**src/rtl/uart_sync_fifo_pkg.sv**
```systemverilog
// Shared sizing constants for the UART synchronous FIFO and its RAM.
package uart_sync_fifo_pkg;

    localparam int unsigned FIFO_WIDTH_DEF = 8;
    localparam int unsigned FIFO_BITS_DEF  = 8;
    localparam int unsigned FIFO_DEPTH     = 256;

    // Number of RAM words addressed by a pointer of the given width.
    function automatic int unsigned depth_of(input int unsigned bits);
        return 32'd1 << bits;
    endfunction

endpackage

```
**src/rtl/uart_fifo_ram.sv**
```systemverilog
// Inferred simple dual-port RAM: one write port, one registered read port, one clock.
module uart_fifo_ram
    import uart_sync_fifo_pkg::*;
#(
    parameter int unsigned DATA_W = FIFO_WIDTH_DEF,
    parameter int unsigned ADDR_W = FIFO_BITS_DEF
) (
    input  logic              clock,
    input  logic              wr_en_i,
    input  logic [ADDR_W-1:0] wr_addr_i,
    input  logic [DATA_W-1:0] wr_data_i,
    input  logic              rd_en_i,
    input  logic [ADDR_W-1:0] rd_addr_i,
    output logic [DATA_W-1:0] rd_data_o
);

    localparam int unsigned DEPTH = depth_of(ADDR_W);

    logic [DATA_W-1:0] mem_q [DEPTH];
    logic [DATA_W-1:0] rd_data_q;

    // No reset on the array or read register so the tools can map this to block RAM.
    always_ff @(posedge clock) begin
        if (wr_en_i) begin
            mem_q[wr_addr_i] <= wr_data_i;
        end
        if (rd_en_i) begin
            rd_data_q <= mem_q[rd_addr_i];
        end
    end

    assign rd_data_o = rd_data_q;

endmodule

```
**src/rtl/uart_sync_fifo.sv**
```systemverilog
// Synchronous ring-buffer FIFO (255 usable entries) with full/empty/half flags
// and a two-edge registered read path.
module uart_sync_fifo
    import uart_sync_fifo_pkg::*;
#(
    parameter int unsigned              FIFO_WIDTH = FIFO_WIDTH_DEF,
    parameter int unsigned              FIFO_BITS  = FIFO_BITS_DEF,
    parameter logic [FIFO_BITS-1:0]     LEVEL      = FIFO_BITS'(128)
) (
    input  logic                  clock,
    input  logic                  reset_n,
    input  logic [FIFO_WIDTH-1:0] data_in,
    input  logic                  write_n,
    input  logic                  read_n,
    output logic [FIFO_WIDTH-1:0] data_out,
    output logic                  full,
    output logic                  empty,
    output logic                  half
);

    logic [FIFO_BITS-1:0]  wr_ptr_q, wr_ptr_d;
    logic [FIFO_BITS-1:0]  rd_ptr_q, rd_ptr_d;
    logic [FIFO_BITS-1:0]  count_q,  count_d;
    logic                  read_hold_q;
    logic [FIFO_WIDTH-1:0] data_out_q;
    logic [FIFO_WIDTH-1:0] ram_rd_data;
    logic                  wr_acc;
    logic                  rd_acc;

    // Flags decode the registered count directly.
    assign full  = (count_q == {FIFO_BITS{1'b1}});
    assign empty = (count_q == '0);
    assign half  = (count_q >= LEVEL);

    // A full FIFO still takes a write when a read frees a slot in the same cycle.
    assign rd_acc = ~read_n & ~empty;
    assign wr_acc = ~write_n & (~full | rd_acc);

    always_comb begin
        wr_ptr_d = wr_ptr_q;
        rd_ptr_d = rd_ptr_q;
        count_d  = count_q;
        if (wr_acc) begin
            wr_ptr_d = wr_ptr_q + FIFO_BITS'(1);
        end
        if (rd_acc) begin
            rd_ptr_d = rd_ptr_q + FIFO_BITS'(1);
        end
        case ({wr_acc, rd_acc})
            2'b10:   count_d = count_q + FIFO_BITS'(1);
            2'b01:   count_d = count_q - FIFO_BITS'(1);
            default: count_d = count_q;
        endcase
    end

    always_ff @(posedge clock or negedge reset_n) begin
        if (!reset_n) begin
            wr_ptr_q    <= '0;
            rd_ptr_q    <= '0;
            count_q     <= '0;
            read_hold_q <= 1'b0;
            data_out_q  <= '0;
        end else begin
            wr_ptr_q    <= wr_ptr_d;
            rd_ptr_q    <= rd_ptr_d;
            count_q     <= count_d;
            read_hold_q <= rd_acc;
            if (read_hold_q) begin
                data_out_q <= ram_rd_data;
            end
        end
    end

    assign data_out = data_out_q;

    uart_fifo_ram #(
        .DATA_W (FIFO_WIDTH),
        .ADDR_W (FIFO_BITS)
    ) u_ram (
        .clock     (clock),
        .wr_en_i   (wr_acc),
        .wr_addr_i (wr_ptr_q),
        .wr_data_i (data_in),
        .rd_en_i   (rd_acc),
        .rd_addr_i (rd_ptr_q),
        .rd_data_o (ram_rd_data)
    );

endmodule

```
**config.mk**
```make
export PLATFORM = ihp-sg13g2
export DESIGN_NAME = uart_sync_fifo
export DESIGN_NICKNAME = d
export VERILOG_FILES = /design/src/rtl/uart_sync_fifo_pkg.sv /design/src/rtl/uart_fifo_ram.sv /design/src/rtl/uart_sync_fifo.sv
export SDC_FILE = /design/constraint.sdc
export NUM_CORES = 2
export LEC_CHECK = 0
export BUFFER_PORTS_ARGS = -buffer_cell sg13g2_buf_4
export CORE_MARGIN = 20
export CORE_UTILIZATION = 30
export CTS_CLUSTER_DIAMETER = 200
export DETAILED_ROUTE_END_ITERATION = 8
export PLACE_DENSITY = 0.51
export SLEW_MARGIN = 20
export SYNTH_ARGS = -nofsm -noshare
export SYNTH_HDL_FRONTEND = slang
export SYNTH_SLANG_ARGS = --single-unit
```
**constraint.sdc**
```tcl
create_clock -name clock -period 4.1 [get_ports clock]
set_clock_uncertainty 0.05 [all_clocks]
set_input_delay 0.82 -clock clock [delete_from_list [all_inputs] [get_ports clock]]
set_output_delay 0.82 -clock clock [all_outputs]
set_load 0.02 [all_outputs]
```
==> reports/metrics.csv <==
stage,metric,value,unit
yosys,yosys-top-cells-area,"dfrbpq_1, mux2_1, mux4_1, buf_8, buf_4",
yosys,synthFlopType,dfrbpq_1,
sta,period_needed,3.24,ns
cts,cts.sink_count,2089,
global_route,antenna_found_initial,9,
finish,area_growth_syn_to_layout,15.1,%
setup_path,cp.buffers_inverters,3,
cts,cts_max_level,6,
die,rows,205,
setup_path,slowest_delay,0.50,ns
setup_path,crit_family,buffers and inverters,
yosys,synthCells,6769,
setup_path,cp_slowest_cell,dfrbpq_1,
cts,hold_buffers,0,
worst_hold_path,min_from,wr_ptr_q[2],
finish,fillers,36700,
power_and_ir_drop,combPwrFrac,0.227,
global_route,grt_use_total,0.0791,
power_and_ir_drop,power.total,0.0667,W
cts,cts.clk_slew.worst_paths,0.03,ns
detailed_routing,viasPerCell,6.30,
sta,worstMarginPinSlew,1.12,ns
cts,cts_resized,0,
yosys,seq_area_frac_synth,0.562,
die,num_io_pins,23,
sta,rsz0062_at_grt,false,
setup_path,critPathLaunchType,flop,
yosys,synth_most_common_cell,mux2_1,
yosys,synthTopCellsByCount,"mux2_1, dfrbpq_1, mux4_1",
power_and_ir_drop,p_int,0.0517,W
finish,fin_nets,9164,
detailed_routing,vias,58000,
power_and_ir_drop,p_leak,26000,nW
power_and_ir_drop,p_sw_frac,0.224,
yosys,yosysTopAreaCell,dfrbpq_1,
yosys,yosys_warnings,1,
worst_hold_path,hold_path.class,flop to flop,
power_and_ir_drop,clkPwrFrac,0.302,
power_and_ir_drop,pwr-share-seq,0.471,
sta,fmax,309,MHz
detailed_routing,drc_errors,0,
sta,slew_viol_final,0,
global_route,grt_start_max_net_pins,9,
setup_path,end_kind,flop,
yosys,avgSynthCellArea,26.9,sq um
placed_design,routabilityCongestion,0.461,
sta,drv_fanout,1,
setup_path,r2r_slack,0.86,ns
power_and_ir_drop,vdd_drop_max,0.00720,V
die,core_area,604000,sq um
cts,post-cts-setup-buffer-count,0,
sta,whs,0.236,ns
finish,seq_area,102000,sq um
die,start_util,0.302,
finish,fin_util,0.347,
worst_hold_path,hold_end,wr_ptr_q[2],
setup_path,cp_max_fo,8,
sta,fin_crit_sh,0.790,
die,die_h,819,um
setup_path,arrival,3.52,ns
setup_path,crit_type,flop to flop,
placed_design,io_buffers,22,
job,timing.max_cap.violations,0,
yosys,ys_ff_latch,2089,
setup_path,regToRegEndpoint,u_ram.rd_data_o[3],
global_route,globalRouteOverflowTotal,0,
detailed_routing,drtIter0Drc,2688,
yosys,synth.cell_area,182000,sq um
detailed_routing,routed_wl,424,mm
sta,hold_viol,0,
power_and_ir_drop,powerDensity,318,nW/um^2
cts,cts_tree,done,
sta,tns,0,ns
detailed_routing,drt_pass1_iterations,4,
global_route,grt_pass1_wl,591,mm
setup_path,reg2reg_depth,11,
status,violations,fanout limit,
die,die_w,819,um
cts,cts_root_buffer,buf_16,
yosys,synth_top_area_share,0.562,
setup_path,path_cells,buf_1 > buf_1 > buf_1 > mux4_1 > mux2_1 > nand2_1 > o21ai_1 > a221oi_1 > o21ai_1 > nor3_1 > nor3_1,
setup_path,r2r-start,rd_ptr_q[0],
finish,multi_input_area,68800,sq um
detailed_routing,wl_per_cell,46.1,um
setup_path,worstPathRequired,4.38,ns
power_and_ir_drop,p_switching,0.0150,W
status,status,finished with violations,
cts,cts_buffers,335,
setup_path,path_common_cell,buf_1,
cts,clk_latency,0.45,ns
sta,timing.slew.headroom,0.553,
cts,cts.path.max_buffers,4,
sta,setup_viol,0,
finish,drive_above_1_share,0.0711,
yosys,synth_cell_types,39,
detailed_routing,postRouteAntennaNets,0,
global_route,grt_pass1_vias,63800,
worst_hold_path,hold_depth,1,
die,die-area,671000,sq um
die,nWellTaps,0,
placed_design,dp_hpwl,317,mm
-- layout by cell type (no fill, tap or decap), drive strengths merged --
cell type / instances
nor2: 134
or4: 3
xor2: 1
inv: 28
and4: 5
nor4: 21
a22oi: 55
tiehi: 2056
a221oi: 54
and2: 27
mux2: 2133
o21ai: 186
nand2: 282
and3: 4
or3: 4
antennanp: 10
xnor2: 20
nand2b: 165
buf: 1193
nor2b: 22
a21o: 12
nand3b: 5
a21oi: 53
mux4: 487
nor3: 46
or2: 17
nand3: 71
dfrbpq: 2089
nand4: 21
-- flip-flops by register name (all words and copies together) (netlist names) --
name,flops
u_ram.mem_q,2048
count_q,8
data_out,8
rd_ptr_q,8
u_ram.rd_data_o,8
wr_ptr_q,8
read_hold_q,1
-- worst max-delay path by stage --
stage,start,endpoint,slack (ns),cells past startpoint
3_3_place_gp,read_n,u_ram.mem_q[239][7],0.66,7
4_1_cts,rd_ptr_q[0],u_ram.rd_data_o[3],0.82,11
6_report,rd_ptr_q[0],u_ram.rd_data_o[3],0.86,11
3_5_place_dp,read_n,u_ram.mem_q[239][1],0.65,7
5_1_grt,rd_ptr_q[0],u_ram.rd_data_o[3],0.62,11
2_1_floorplan,write_n,u_ram.mem_q[117][0],2.05,11
-- cells by family (layout without fill, tap and decap cells) --
logic type | after synthesis | in the layout | share of synthesized area
muxes | 2620 | 2620 | 0.314
AOI/OAI and AO/OA | 360 | 360 | 0.0203
other | 1 | 2066 | 0.0000398
and+or+nand+nor | 827 | 827 | 0.0411
xor gates and xnor gates | 21 | 21 | 0.00167
DFF | 2089 | 2089 | 0.562
buffers and inverters | 851 | 1221 | 0.0609
-- power by group through the flow --
stage	registers [W]	logic, W	clock network, W
after global placement	0.0316	0.0152	0
after global routing	0.0316	0.0161	0.0210
after CTS	0.0314	0.0152	0.0202
after detailed placement	0.0317	0.0151	0
after floorplan	0.0312	0.0111	0
final	0.0314	0.0151	0.0201
-- per-stage QoR --
step	worst slack, ns	instances	area [sq um]
5_1_grt	0.624	9204	210000
2_1_floorplan	2.05	8824	197000
3_3_place_gp	0.656	8815	193000
3_5_place_dp	0.650	8815	193000
4_1_cts	0.820	9194	210000
6_report	0.860	9204	210000
-- area by class of cell --
cell class | count | area share
flip-flops and latches | 2089 | 0.488
multi-input cells | 3828 | 0.328
clock buffers | 378 | 0.0817
tie cells | 2056 | 0.0711
repair buffers | 815 | 0.0303
inverters | 27 | 0.000727
diodes | 10 | 0.000260
clock inverters | 1 | 0.0000260
-- routing by layer --
metal | vias to the layer above | wire length, um | GRT usage
Metal4 | 13 | 6330 | 0.000947
Metal3 | 697 | 207000 | 0.142
Metal1 | 29500 | - | -
Metal2 | 27800 | 211000 | 0.176
Metal5 | - | 127 | 0
Power figures use the tool's default switching activity.
